$ cat src/rtl/sync_fifo_prog_if.sv
// Bundles the FIFO control, data and status signals.
// The master modport is the producer/consumer side. The slave modport is the FIFO itself.
interface sync_fifo_prog_if #(
  parameter int unsigned DATA_WIDTH = 8,
  parameter int unsigned DEPTH      = 16
);
  localparam int unsigned CntW = $clog2(DEPTH) + 1;

  logic                  flush;
  logic                  err_clear;
  logic [DATA_WIDTH-1:0] data_write;
  logic                  write_enable;
  logic                  read_enable;
  logic [DATA_WIDTH-1:0] data_read;
  logic                  wfull;
  logic                  rempty;
  logic                  half_full;
  logic                  half_rempty;
  logic                  almost_full;
  logic                  almost_empty;
  logic [CntW-1:0]       fill_count;
  logic                  overflow;
  logic                  underflow;

  modport master (
    output flush, err_clear, data_write, write_enable, read_enable,
    input  data_read, wfull, rempty, half_full, half_rempty, almost_full, almost_empty,
           fill_count, overflow, underflow
  );

  modport slave (
    input  flush, err_clear, data_write, write_enable, read_enable,
    output data_read, wfull, rempty, half_full, half_rempty, almost_full, almost_empty,
           fill_count, overflow, underflow
  );
endinterface

$ cat src/rtl/sync_fifo_prog.sv
// Single-clock FIFO with programmable almost-full/almost-empty thresholds, a fill count,
// sticky overflow/underflow errors, synchronous flush and an optional first-word-fall-through
// read port. The storage is a flop array. All status flags decode the registered fill count.
module sync_fifo_prog #(
  parameter int unsigned DATA_WIDTH    = 8,
  parameter int unsigned DEPTH         = 16,
  parameter int unsigned AFULL_THRESH  = 12,
  parameter int unsigned AEMPTY_THRESH = 4,
  parameter int unsigned FWFT          = 0
) (
  input logic             clk,
  input logic             rst_n,
  sync_fifo_prog_if.slave fifo
);
  localparam int unsigned PtrW = $clog2(DEPTH);
  localparam int unsigned CntW = PtrW + 1;

  // Parameters that cannot produce a working FIFO stop elaboration.
  if (DEPTH < 4 || (DEPTH & (DEPTH - 1)) != 0) begin : g_bad_depth
    $error("sync_fifo_prog: DEPTH must be a power of two and >= 4");
  end
  if (AFULL_THRESH < 1 || AFULL_THRESH > DEPTH) begin : g_bad_afull
    $error("sync_fifo_prog: AFULL_THRESH must be in 1..DEPTH");
  end
  if (AEMPTY_THRESH > DEPTH - 1) begin : g_bad_aempty
    $error("sync_fifo_prog: AEMPTY_THRESH must be in 0..DEPTH-1");
  end

  logic [DATA_WIDTH-1:0] mem_q [DEPTH];
  logic [PtrW-1:0]       wr_ptr_q, wr_ptr_d;
  logic [PtrW-1:0]       rd_ptr_q, rd_ptr_d;
  logic [CntW-1:0]       cnt_q, cnt_d;
  logic [DATA_WIDTH-1:0] dout_q, dout_d;
  logic                  ovf_q, ovf_d;
  logic                  unf_q, unf_d;

  logic full, empty;
  logic wr_acc, rd_acc;

  assign full  = (cnt_q == CntW'(DEPTH));
  assign empty = (cnt_q == '0);

  // Flush swallows any request in the same cycle, so it must also mask acceptance.
  assign wr_acc = fifo.write_enable && !full  && !fifo.flush;
  assign rd_acc = fifo.read_enable  && !empty && !fifo.flush;

  // Next-state for pointers, fill count, registered read data and sticky errors.
  always_comb begin
    wr_ptr_d = wr_ptr_q;
    rd_ptr_d = rd_ptr_q;
    cnt_d    = cnt_q;
    dout_d   = dout_q;
    ovf_d    = ovf_q;
    unf_d    = unf_q;

    if (fifo.flush) begin
      wr_ptr_d = '0;
      rd_ptr_d = '0;
      cnt_d    = '0;
    end else begin
      if (wr_acc) wr_ptr_d = wr_ptr_q + 1'b1;
      if (rd_acc) rd_ptr_d = rd_ptr_q + 1'b1;
      unique case ({wr_acc, rd_acc})
        2'b10:   cnt_d = cnt_q + 1'b1;
        2'b01:   cnt_d = cnt_q - 1'b1;
        default: cnt_d = cnt_q;
      endcase
    end

    if (FWFT == 0 && rd_acc) dout_d = mem_q[rd_ptr_q];

    // Clear first so that a new error in the same cycle wins.
    if (fifo.err_clear) begin
      ovf_d = 1'b0;
      unf_d = 1'b0;
    end
    if (!fifo.flush && fifo.write_enable && full)  ovf_d = 1'b1;
    if (!fifo.flush && fifo.read_enable  && empty) unf_d = 1'b1;
  end

  // Control state register with asynchronous reset.
  always_ff @(posedge clk or negedge rst_n) begin
    if (!rst_n) begin
      wr_ptr_q <= '0;
      rd_ptr_q <= '0;
      cnt_q    <= '0;
      dout_q   <= '0;
      ovf_q    <= 1'b0;
      unf_q    <= 1'b0;
    end else begin
      wr_ptr_q <= wr_ptr_d;
      rd_ptr_q <= rd_ptr_d;
      cnt_q    <= cnt_d;
      dout_q   <= dout_d;
      ovf_q    <= ovf_d;
      unf_q    <= unf_d;
    end
  end

  // Storage write; contents are deliberately not reset.
  always_ff @(posedge clk) begin
    if (wr_acc) mem_q[wr_ptr_q] <= fifo.data_write;
  end

  // FWFT shows the head word combinationally. It drives zero when empty to keep the output defined.
  if (FWFT != 0) begin : g_fwft
    assign fifo.data_read = empty ? '0 : mem_q[rd_ptr_q];
  end else begin : g_std
    assign fifo.data_read = dout_q;
  end

  assign fifo.fill_count   = cnt_q;
  assign fifo.wfull        = full;
  assign fifo.rempty       = empty;
  assign fifo.half_full    = (cnt_q >= CntW'(DEPTH / 2));
  assign fifo.half_rempty  = (cnt_q <= CntW'(DEPTH / 2));
  assign fifo.almost_full  = (cnt_q >= CntW'(AFULL_THRESH));
  assign fifo.almost_empty = (cnt_q <= CntW'(AEMPTY_THRESH));
  assign fifo.overflow     = ovf_q;
  assign fifo.underflow    = unf_q;
endmodule

$ cat src/flat_wrapper.sv
// flat-port wrapper written by rule: the top's interface ports become plain ports
module sync_fifo_prog_flat 
#(
  parameter int unsigned DATA_WIDTH    = 8,
  parameter int unsigned DEPTH         = 16,
  parameter int unsigned AFULL_THRESH  = 12,
  parameter int unsigned AEMPTY_THRESH = 4,
  parameter int unsigned FWFT          = 0
)
  (clk, rst_n, fifo_flush, fifo_err_clear, fifo_data_write, fifo_write_enable, fifo_read_enable, fifo_data_read, fifo_wfull, fifo_rempty, fifo_half_full, fifo_half_rempty, fifo_almost_full, fifo_almost_empty, fifo_fill_count, fifo_overflow, fifo_underflow);
  sync_fifo_prog_if #(.DATA_WIDTH(DATA_WIDTH), .DEPTH(DEPTH)) fifo_i ();
  input logic clk;
  input logic rst_n;
  input wire logic [$bits(fifo_i.flush)-1:0] fifo_flush;
  input wire logic [$bits(fifo_i.err_clear)-1:0] fifo_err_clear;
  input wire logic [$bits(fifo_i.data_write)-1:0] fifo_data_write;
  input wire logic [$bits(fifo_i.write_enable)-1:0] fifo_write_enable;
  input wire logic [$bits(fifo_i.read_enable)-1:0] fifo_read_enable;
  output wire logic [$bits(fifo_i.data_read)-1:0] fifo_data_read;
  output wire logic [$bits(fifo_i.wfull)-1:0] fifo_wfull;
  output wire logic [$bits(fifo_i.rempty)-1:0] fifo_rempty;
  output wire logic [$bits(fifo_i.half_full)-1:0] fifo_half_full;
  output wire logic [$bits(fifo_i.half_rempty)-1:0] fifo_half_rempty;
  output wire logic [$bits(fifo_i.almost_full)-1:0] fifo_almost_full;
  output wire logic [$bits(fifo_i.almost_empty)-1:0] fifo_almost_empty;
  output wire logic [$bits(fifo_i.fill_count)-1:0] fifo_fill_count;
  output wire logic [$bits(fifo_i.overflow)-1:0] fifo_overflow;
  output wire logic [$bits(fifo_i.underflow)-1:0] fifo_underflow;
  assign fifo_i.flush = fifo_flush;
  assign fifo_i.err_clear = fifo_err_clear;
  assign fifo_i.data_write = fifo_data_write;
  assign fifo_i.write_enable = fifo_write_enable;
  assign fifo_i.read_enable = fifo_read_enable;
  assign fifo_data_read = fifo_i.data_read;
  assign fifo_wfull = fifo_i.wfull;
  assign fifo_rempty = fifo_i.rempty;
  assign fifo_half_full = fifo_i.half_full;
  assign fifo_half_rempty = fifo_i.half_rempty;
  assign fifo_almost_full = fifo_i.almost_full;
  assign fifo_almost_empty = fifo_i.almost_empty;
  assign fifo_fill_count = fifo_i.fill_count;
  assign fifo_overflow = fifo_i.overflow;
  assign fifo_underflow = fifo_i.underflow;
  sync_fifo_prog #(.DATA_WIDTH(DATA_WIDTH), .DEPTH(DEPTH), .AFULL_THRESH(AFULL_THRESH), .AEMPTY_THRESH(AEMPTY_THRESH), .FWFT(FWFT)) u_core (.clk(clk), .rst_n(rst_n), .fifo(fifo_i));
endmodule
$ cat config.mk
export PLATFORM = asap7
export DESIGN_NAME = sync_fifo_prog_flat
export DESIGN_NICKNAME = d
export VERILOG_FILES = /design/src/rtl/sync_fifo_prog_if.sv /design/src/rtl/sync_fifo_prog.sv /design/src/flat_wrapper.sv
export SDC_FILE = /design/constraint.sdc
export NUM_CORES = 1
export LEC_CHECK = 0
export BUFFER_PORTS_ARGS = -buffer_cell BUFx2_ASAP7_75t_R
export CAP_MARGIN = 10
export CORE_MARGIN = 1
export CORE_UTILIZATION = 60
export CORNER = BC
export DETAILED_ROUTE_END_ITERATION = 10
export GPL_ROUTABILITY_DRIVEN = 0
export PLACE_DENSITY = 0.77
export REMOVE_ABC_BUFFERS = 1
export SLEW_MARGIN = 15
export SYNTH_ARGS = -nofsm -noshare
export SYNTH_HDL_FRONTEND = slang
export SYNTH_SLANG_ARGS = --single-unit
$ cat constraint.sdc
# times in ps, capacitances in fF
create_clock -name clk -period 400 [get_ports clk]
set_input_delay 80 -clock clk [delete_from_list [all_inputs] [get_ports clk]]
set_output_delay 80 -clock clk [all_outputs]
set_load 5 [all_outputs]
==> impl_results.md, run 1 <==
- Ys async rst share: 15.2%
- Share of cells above drive strength 1: 20.8%
- Gr usage total: 10.5%
- Seq/Total Area, Yosys: 42.7%
- Most frequent cells in the layout: AO21x1 (129), DFFHQNx1 (128), NOR2x1 (118), INVx1 (89), NAND2x1 (84)
- Antenna Cells: 0
- RSZ-0062 raised after global routing: no
- Run status: finished, final reports clean
- Clock buffer count from CTS: 17
- Final setup fails: 0
- Final wirelength: 2030 um
- Yosys cell types: 40
- IO Count: 35
- CP cell instances: AND4x2, NAND2x2, INVx1, BUFx2
- Clock sink count: 151
- Post-synth top flop: DFFHQNx1
- Max Clk Rate: 3.15 GHz
- PwrDens: 19900 mW/mm2
- Worst endpoint data arrival time: 237 ps
- Worst setup path class: register to output pin
- Slew HR: 59.1%
- HP Class: primary input to async pin
- Util after Layout: 65.6%
- Post-Syn Area: 108 um2
- CP max FO: 23
- Most area-consuming cells after synthesis: DFFHQNx1 (35%), AO21x1 (10%), NOR2x1 (9.6%)
- Row count: 49
- Initial cell density of the core: 61.1%
- Crit. End Element: output pin
- CTS Root Cell: BUFx4
- DRC: 0
- Design area: 116 um2
- Crit path buf inv count: 2
- Worst skew pair latency: 62 ps
- H-tree levels: 4
- Leak pwr: 0.0721 uW
- Fin. Hold Viols: 0
- Final net count: 870
- Family with the most delay on the worst path: simple AND/OR/NAND/NOR gates
- Pin count of the biggest net entering global routing: 48
- Syn Area/Cell: 0.128 um2
- Synth Register Bits: 151
- Synth warn: 1
- Worst path required time: 320 ps
- DR pass1 iterations: 4
- Grt ovf: 0
- Worst reg2reg startpoint: u_core.fifo.fill_count[1]
- Mapped Cells: 845
- Clock Path Buffers: 2
- Core Area: 176 um2
- Via density: 7.50
- Cell taking the most area after synthesis: DFFHQNx1
- Die ar.: 237 um2
- CTS tree: built
- Max-slew violations: 0
- Port bufs: 34
- Final HPWL DP: 1360 um
- P&R area growth vs syn: 7.34%
- Clock skew: 3.98 ps
- Fill cell count: 889
- R2R Path End: u_core.fifo.fill_count[3]
- Top-area cell type share of the netlist area: 34.6%
- Drt initial violations: 198
- Peak supply drop: 5.69 mV
- Minimum clock period after layout: 317 ps
- Post-CTS setup buffers: 0
- Die H: 15.4 um
- Vias in the first global route: 6682
- Antenna-violating nets left: 0
- Clock-pin slew on the worst setup and hold paths: 13 ps
- Worst Setup Start Kind: register
- Register-to-Register Path Depth: 9
- Number of gates resized after cts: 0
- Die X: 15.4 um
- Commonest non-fill, non-tap cell in the layout: AO21x1
- First-pass GRT wire length: 3250 um
- R2r setup slk: 97 ps
- Avg WL per Cell: 2.11 um
- Fin crit share: 79.3%
- Placed instance area: 109 um2
- Post-Route Setup TNS: 0 ps
- Crit path max-delay cell type: DFFASRHQNx1
- Routed vias: 7241
- Least-Margin Pin Slew: 131 ps
- WHS: 27.0 ps
- Max-Cap Viols: 0
- Cts hold-fix bufs: 0
- Critical path's largest stage delay: 64 ps
-- final cells by class --
| type | count | area, um2 | share of cell area, % |
|---|---|---|---|
| tie cells | 23 | 1.01 | 0.869 |
| well taps | 98 | 2.86 | 2.47 |
| flip-flops and latches | 151 | 46.0 | 39.8 |
| multi-input cells | 529 | 51.7 | 44.7 |
| inverters | 92 | 4.07 | 3.52 |
| clock buffers | 28 | 6.72 | 5.81 |
| repair buffers | 40 | 3.00 | 2.60 |
| clock inverters | 4 | 0.321 | 0.277 |
-- power by group --
part           switching, uW  internal [uW]
Clock                    233            486
Sequential               103            728
Combinational            403            348
-- layer usage --
metal / vias to the layer above / wire, um / global-route usage [%]
M3: 434 / 1010 / 21.4
M1: 2812 / - / -
M2: 3950 / 789 / 24.5
M4: 41 / 191 / 2.22
M5: 2 / 36 / 2.56
M6: 2 / 0 / 0
M7: - / 2 / 0.119
-- cell families after synthesis --
logic type | after synthesis | share of synthesized area (%)
compound gates | 227 | 21.4
xor+xnor | 4 | 0.595
fa+ha+maj | 2 | 0.379
buf+inv | 164 | 9.29
flops | 151 | 42.7
other cells | 1 | 0.0406
simple gates | 296 | 25.6
-- worst reg2reg max path, stage delays in order (launching register included) --
cell and delay, ps:
DFFASRHQNx1 64, AND4x2 42, AO211x2 30, NAND2x1 15, FAx1 37, FAx1 36, INVx1 20, AND3x1 21
AO21x1 12, AO21x2 15
-- flip-flops by register name (all words and copies together) (netlist names) --
signal	count
u_core.fifo.data_read	8
u_core.fifo.fill_count	5
u_core.fifo.overflow	1
u_core.fifo.underflow	1
u_core.mem_q	128
u_core.rd_ptr_q	4
u_core.wr_ptr_q	4
-- worst max path at each step --
stage | start | to | slack, ps | depth (start not counted)
after floorplan | u_core.rd_ptr_q[0] | u_core.fifo.data_read[1] | -29 | 5
after detailed placement | fifo_write_enable | u_core.fifo.fill_count[3] | 100 | 10
after global routing | u_core.fifo.fill_count[1] | fifo_wfull | 76 | 4
after global placement | fifo_write_enable | u_core.fifo.fill_count[3] | 107 | 10
final | u_core.fifo.fill_count[1] | fifo_wfull | 83 | 4
after CTS | u_core.fifo.fill_count[1] | fifo_wfull | 83 | 4
-- through the flow --
step	power (uW)	worst slack (ps)	cells
2_1_floorplan	1470	-29.5	795
3_3_place_gp	1590	107	933
3_5_place_dp	1600	100	933
4_1_cts	2310	82.8	965
5_1_grt	2360	75.6	965
6_report	2300	82.7	965
-- cells in the mapped netlist (all sizes together) (14+ instances only) --
library cell,number
AO21,130
DFFHQN,128
NOR2,118
INV,92
NAND2,85
BUF,72
OA211,64
AND4,24
DFFASRHQN,23
OR3,19
OR4,18
AND3,16
OA21,14
Note: power is estimated with default switching activity, not from simulation.
==> run 2: changes to the inputs <==
Settings changed: CORE_UTILIZATION 60 to 56, PLACE_DENSITY 0.77 to 0.75.
Clock period 400 ps to 260 ps, I/O delays scaled along.
==> impl_results.md, run 2 (synthesis results as in run 1) <==
- HP Class: primary input to async pin
- Worst endpoint data arrival time: 204 ps
- Clock sink count: 151
- Drt initial violations: 218
- Gr usage total: 10.6%
- Port bufs: 34
- DP Cell Count: 974
- Register-to-Register Path Depth: 10
- Run status: finished, final reports clean
- Commonest non-fill, non-tap cell in the layout: AO21x1
- Clock Path Buffers: 2
- Max-Cap Viols: 0
- Max Clk Rate: 3.90 GHz
- Leak pwr: 0.0779 uW
- Placed instance area: 112 um2
- Clock buffer count from CTS: 17
- Routed vias: 7471
- Row count: 51
- Slew HR: 60.6%
- Die X: 15.9 um
- Avg WL per Cell: 2.09 um
- Peak supply drop: 8.51 mV
- Crit. End Element: output pin
- IO Count: 35
- Die H: 15.9 um
- P&R area growth vs syn: 11.6%
- Pin count of the biggest net entering global routing: 36
- Initial cell density of the core: 56.6%
- Least-Margin Pin Slew: 126 ps
- Max reg flops: 128
- Via density: 7.35
- WHS: 1.58 ps
- Worst path required time: 208 ps
- First-pass GRT wire length: 3360 um
- Worst Setup Start Kind: register
- Post-Route Setup TNS: 0 ps
- RSZ-0062 raised after global routing: yes
- Minimum clock period after layout: 256 ps
- Fin crit share: 98.5%
- Final setup fails: 0
- DRC: 0
- Final HPWL DP: 1430 um
- Antenna Cells: 0
- Clock skew: 4.03 ps
- CTS tree: built
- Clock-pin slew on the worst setup and hold paths: 12 ps
- PwrDens: 30200 mW/mm2
- Grt ovf: 0
- Final wirelength: 2130 um
- CP max FO: 4
- CTS Root Cell: BUFx4
- DR pass1 iterations: 6
- Share of cells above drive strength 1: 24.9%
- Fill cell count: 940
- Reg with most FFs: u_core.mem_q
- Die ar.: 252 um2
- Max-slew violations: 0
- Core Area: 190 um2
- Worst skew pair latency: 63 ps
- Vias in the first global route: 6881
- Fin. Hold Viols: 0
- Antenna-violating nets left: 0
- Most frequent cells in the layout: AO21x1 (129), DFFHQNx1 (128), NOR2x1 (118), INVx1 (89), NAND2x1 (84)
- Design area: 120 um2
- Final net count: 918
- Worst setup path class: register to output pin
- Final Non-Filler Cells: 1017
- H-tree levels: 4
run 2: changes by cell type in the layout (fill, tap and decap cells not counted), sizes merged:
cell / before / now
CKINVDC: 0 / 1
INV: 96 / 97
BUF: 68 / 113
NAND2: 85 / 86
run 2: worst paths after layout:
check                      slack [ps]                      start                   endpoint
max in group asynchronous         240                      rst_n         u_core.wr_ptr_q[3]
min reg2reg                        45        u_core.mem_q[13][4]        u_core.mem_q[13][4]
max                                 4  u_core.fifo.fill_count[3]                 fifo_wfull
max reg2reg                         6  u_core.fifo.fill_count[3]  u_core.fifo.fill_count[4]
min in group clk                    6             fifo_err_clear       u_core.fifo.overflow
min                                 2                      rst_n  u_core.fifo.fill_count[2]
run 2: worst max-delay path: stages, from the launching register on:
cell,delay [ps]
DFFASRHQNx1,43
BUFx3,15
AND4x2,28
BUFx3,18
NAND2x2,10
INVx1,10
BUFx3,17
run 2: timing repair:
item	CTS	global route
pin swaps	1	4
resized for setup	0	2
gates cloned	1	0
setup buffers	6	4
hold buffers	0	0
setup endpoints to repair	1	3
run 2: power breakdown:
part           switching [uW]  internal [uW]  leakage [uW]
registers                 132           1120        0.0197
clock network             376            713       0.00668
logic                     676            620        0.0515
total                    1180           2450        0.0779
run 2: final cells by class:
| type | instances | area, um2 | share of cell area (%) |
|---|---|---|---|
| Multi-Input combinational cell | 530 | 51.8 | 43.1 |
| Tie cell | 23 | 1.01 | 0.836 |
| Clock inverter | 6 | 0.831 | 0.690 |
| Sequential cell | 151 | 46.0 | 38.3 |
| Inverter | 92 | 4.07 | 3.38 |
| Timing Repair Buffer | 87 | 7.30 | 6.07 |
| Tap cell | 102 | 2.97 | 2.47 |
| Clock buffer | 26 | 6.28 | 5.22 |
run 2: metrics by stage:
stage	utilization [%]	setup slack [ps]	total power [uW]
CTS	63.0	2.47	3630
global placement	58.9	11.0	2510
finish	63.2	3.78	3640
floorplan	-	-169	2260
global route	63.2	-2.72	3730
detailed placement	58.9	7.46	2520
run 2: routing by layer:
metal  up-vias  global-route usage (%)  wire length, um
M3         443                    22.0             1080
M6           0                       0                0
M4          49                    2.46              216
M2        4069                    24.4              788
M5           0                    2.58               44
M1        2910                       -                -
M7           -                       0                0
==> run 3: changes to the inputs <==
Settings changed: CTS_BUF_LIST set to BUFx4_ASAP7_75t_R BUFx8_ASAP7_75t_R BUFx16f_ASAP7_75t_R, REMOVE_ABC_BUFFERS 1 to unset.
==> impl_results.md, run 3 (synthesis results as in run 1) <==
- DR pass1 iterations: 4
- Worst skew pair latency: 83 ps
- Max-slew violations: 0
- Routed vias: 7500
- Worst setup path class: register to output pin
- Drt initial violations: 199
- Final net count: 917
- Clock-pin slew on the worst setup and hold paths: 12 ps
- Die ar.: 252 um2
- P&R area growth vs syn: 11.4%
- Final HPWL DP: 1460 um
- Initial cell density of the core: 56.6%
- Worst path required time: 208 ps
- Reg with most FFs: u_core.mem_q
- Clock buffer count from CTS: 17
- Die H: 15.9 um
- Gr usage total: 10.5%
- Util after Layout: 63.1%
- Vias in the first global route: 6713
- Slew HR: 58.8%
- Max reg flops: 128
- Beginning of the critical path: u_core.fifo.fill_count[1]
- Final setup fails: 0
- PwrDens: 30500 mW/mm2
- Peak supply drop: 9.43 mV
- Leak pwr: 0.0774 uW
- Core Area: 190 um2
- Least-Margin Pin Slew: 132 ps
- Avg WL per Cell: 2.11 um
- H-tree levels: 4
- HP Class: primary input to register
- Fin crit share: 97.8%
- Most frequent cells in the layout: AO21x1 (129), DFFHQNx1 (128), NOR2x1 (118), INVx1 (87), NAND2x1 (84)
- Minimum clock period after layout: 254 ps
- Pin count of the biggest net entering global routing: 35
- Via density: 7.38
- Hold path start: fifo_data_write[7]
- Worst reg2reg startpoint: u_core.fifo.fill_count[4]
- CTS Root Cell: BUFx4
- First-pass GRT wire length: 3360 um
- Grt ovf: 0
- IO Count: 35
- Crit. End Element: output pin
- CP max FO: 3
- Clock skew: 11.2 ps
- Clock sink count: 151
- Worst endpoint data arrival time: 202 ps
- Antenna-violating nets left: 0
- Clock Path Buffers: 2
- Share of cells above drive strength 1: 25.1%
- Max-Cap Viols: 0
- Die X: 15.9 um
- Commonest non-fill, non-tap cell in the layout: AO21x1
- Final worst slack: 5.77 ps
- Fill cell count: 926
- RSZ-0062 raised after global routing: no
- Port bufs: 34
- Place WS: 8.94 ps
- Final wirelength: 2140 um
- Run status: finished, final reports clean
- Antenna Cells: 0
- DRC: 0
- Row count: 51
- Max Clk Rate: 3.93 GHz
- Fin. Hold Viols: 0
- Worst Setup Start Kind: register
- WHS: 3.42 ps
- CTS tree: built
-- run 3: cell types whose count changed in the layout (fill, tap and decap cells not counted) --
cell / previous run / this run
BUFx16f: 0 / 17
BUFx10: 16 / 0
BUFx12: 5 / 0
INVx2: 3 / 8
BUFx24: 4 / 0
BUFx3: 51 / 48
BUFx2: 33 / 35
BUFx4: 1 / 3
BUFx8: 0 / 2
INVx1: 89 / 87
INVx5: 2 / 4
CKINVDCx5p33: 1 / 0
INVx3: 1 / 2
INVx6: 2 / 1
-- run 3: final timing paths --
| check | depth (start not counted) | slack, ps | to |
|---|---|---|---|
| worst max-delay path | 5 | 6 | fifo_half_rempty |
| worst min-delay path | 2 | 3 | u_core.mem_q[1][7] |
| worst max register to register | 10 | 10 | u_core.fifo.fill_count[3] |
| worst min register to register | 2 | 45 | u_core.mem_q[13][1] |
| max in group asynchronous | 3 | 224 | u_core.fifo.data_read[1] |
| min in group asynchronous | 3 | 8 | u_core.fifo.fill_count[2] |
-- run 3: layer usage --
metal  track usage [%]  wire, um  vias up
M4                2.42       233       42
M6                   0         0        0
M7                   0         0        -
M2                25.4       827     4076
M5                2.32        38        0
M3                21.2      1040      475
M1                   -         -     2907
-- run 3: worst max-delay path: stages, from the launching register on --
cell         delay, ps
DFFASRHQNx1         43
BUFx3               17
BUFx3               14
AND3x1              17
OA21x2              15
BUFx2               19
-- run 3: area by class of cell --
class	instances	area [um2]	share of cell area, %
multi-input cells	530	51.8	43.2
flip-flops and latches	151	46.0	38.3
tie cells	23	1.01	0.838
repair buffers	86	7.19	5.98
well taps	102	2.97	2.48
clock inverters	10	0.846	0.704
clock buffers	22	6.11	5.09
inverters	92	4.10	3.41
-- run 3: where the power goes --
| group | switching [uW] | internal (uW) | total [uW] |
|---|---|---|---|
| Clock | 405 | 713 | 1120 |
| Sequential | 135 | 1120 | 1250 |
| Combinational | 683 | 609 | 1290 |
| Total | 1220 | 2440 | 3660 |
-- run 3: what timing repair did --
| item | in CTS | in global routing |
|---|---|---|
| setup buffers | 6 | 0 |
| pin swaps | 1 | 2 |
| gates cloned | 1 | 0 |
| hold endpoints to repair | 25 | 0 |
| hold buffers | 4 | 0 |
| endpoints found under the setup margin | 2 | 4 |
| gates resized for setup | 3 | 2 |
-- run 3: through the flow --
step	power (uW)	TNS, ps	instance area [um2]	std cells
detailed placement	2530	0	112	974
finish	3660	0	120	1016
global route	3750	0	120	1016
global placement	2520	0	112	974
CTS	3660	0	120	1017
floorplan	2310	-20.5	109	867
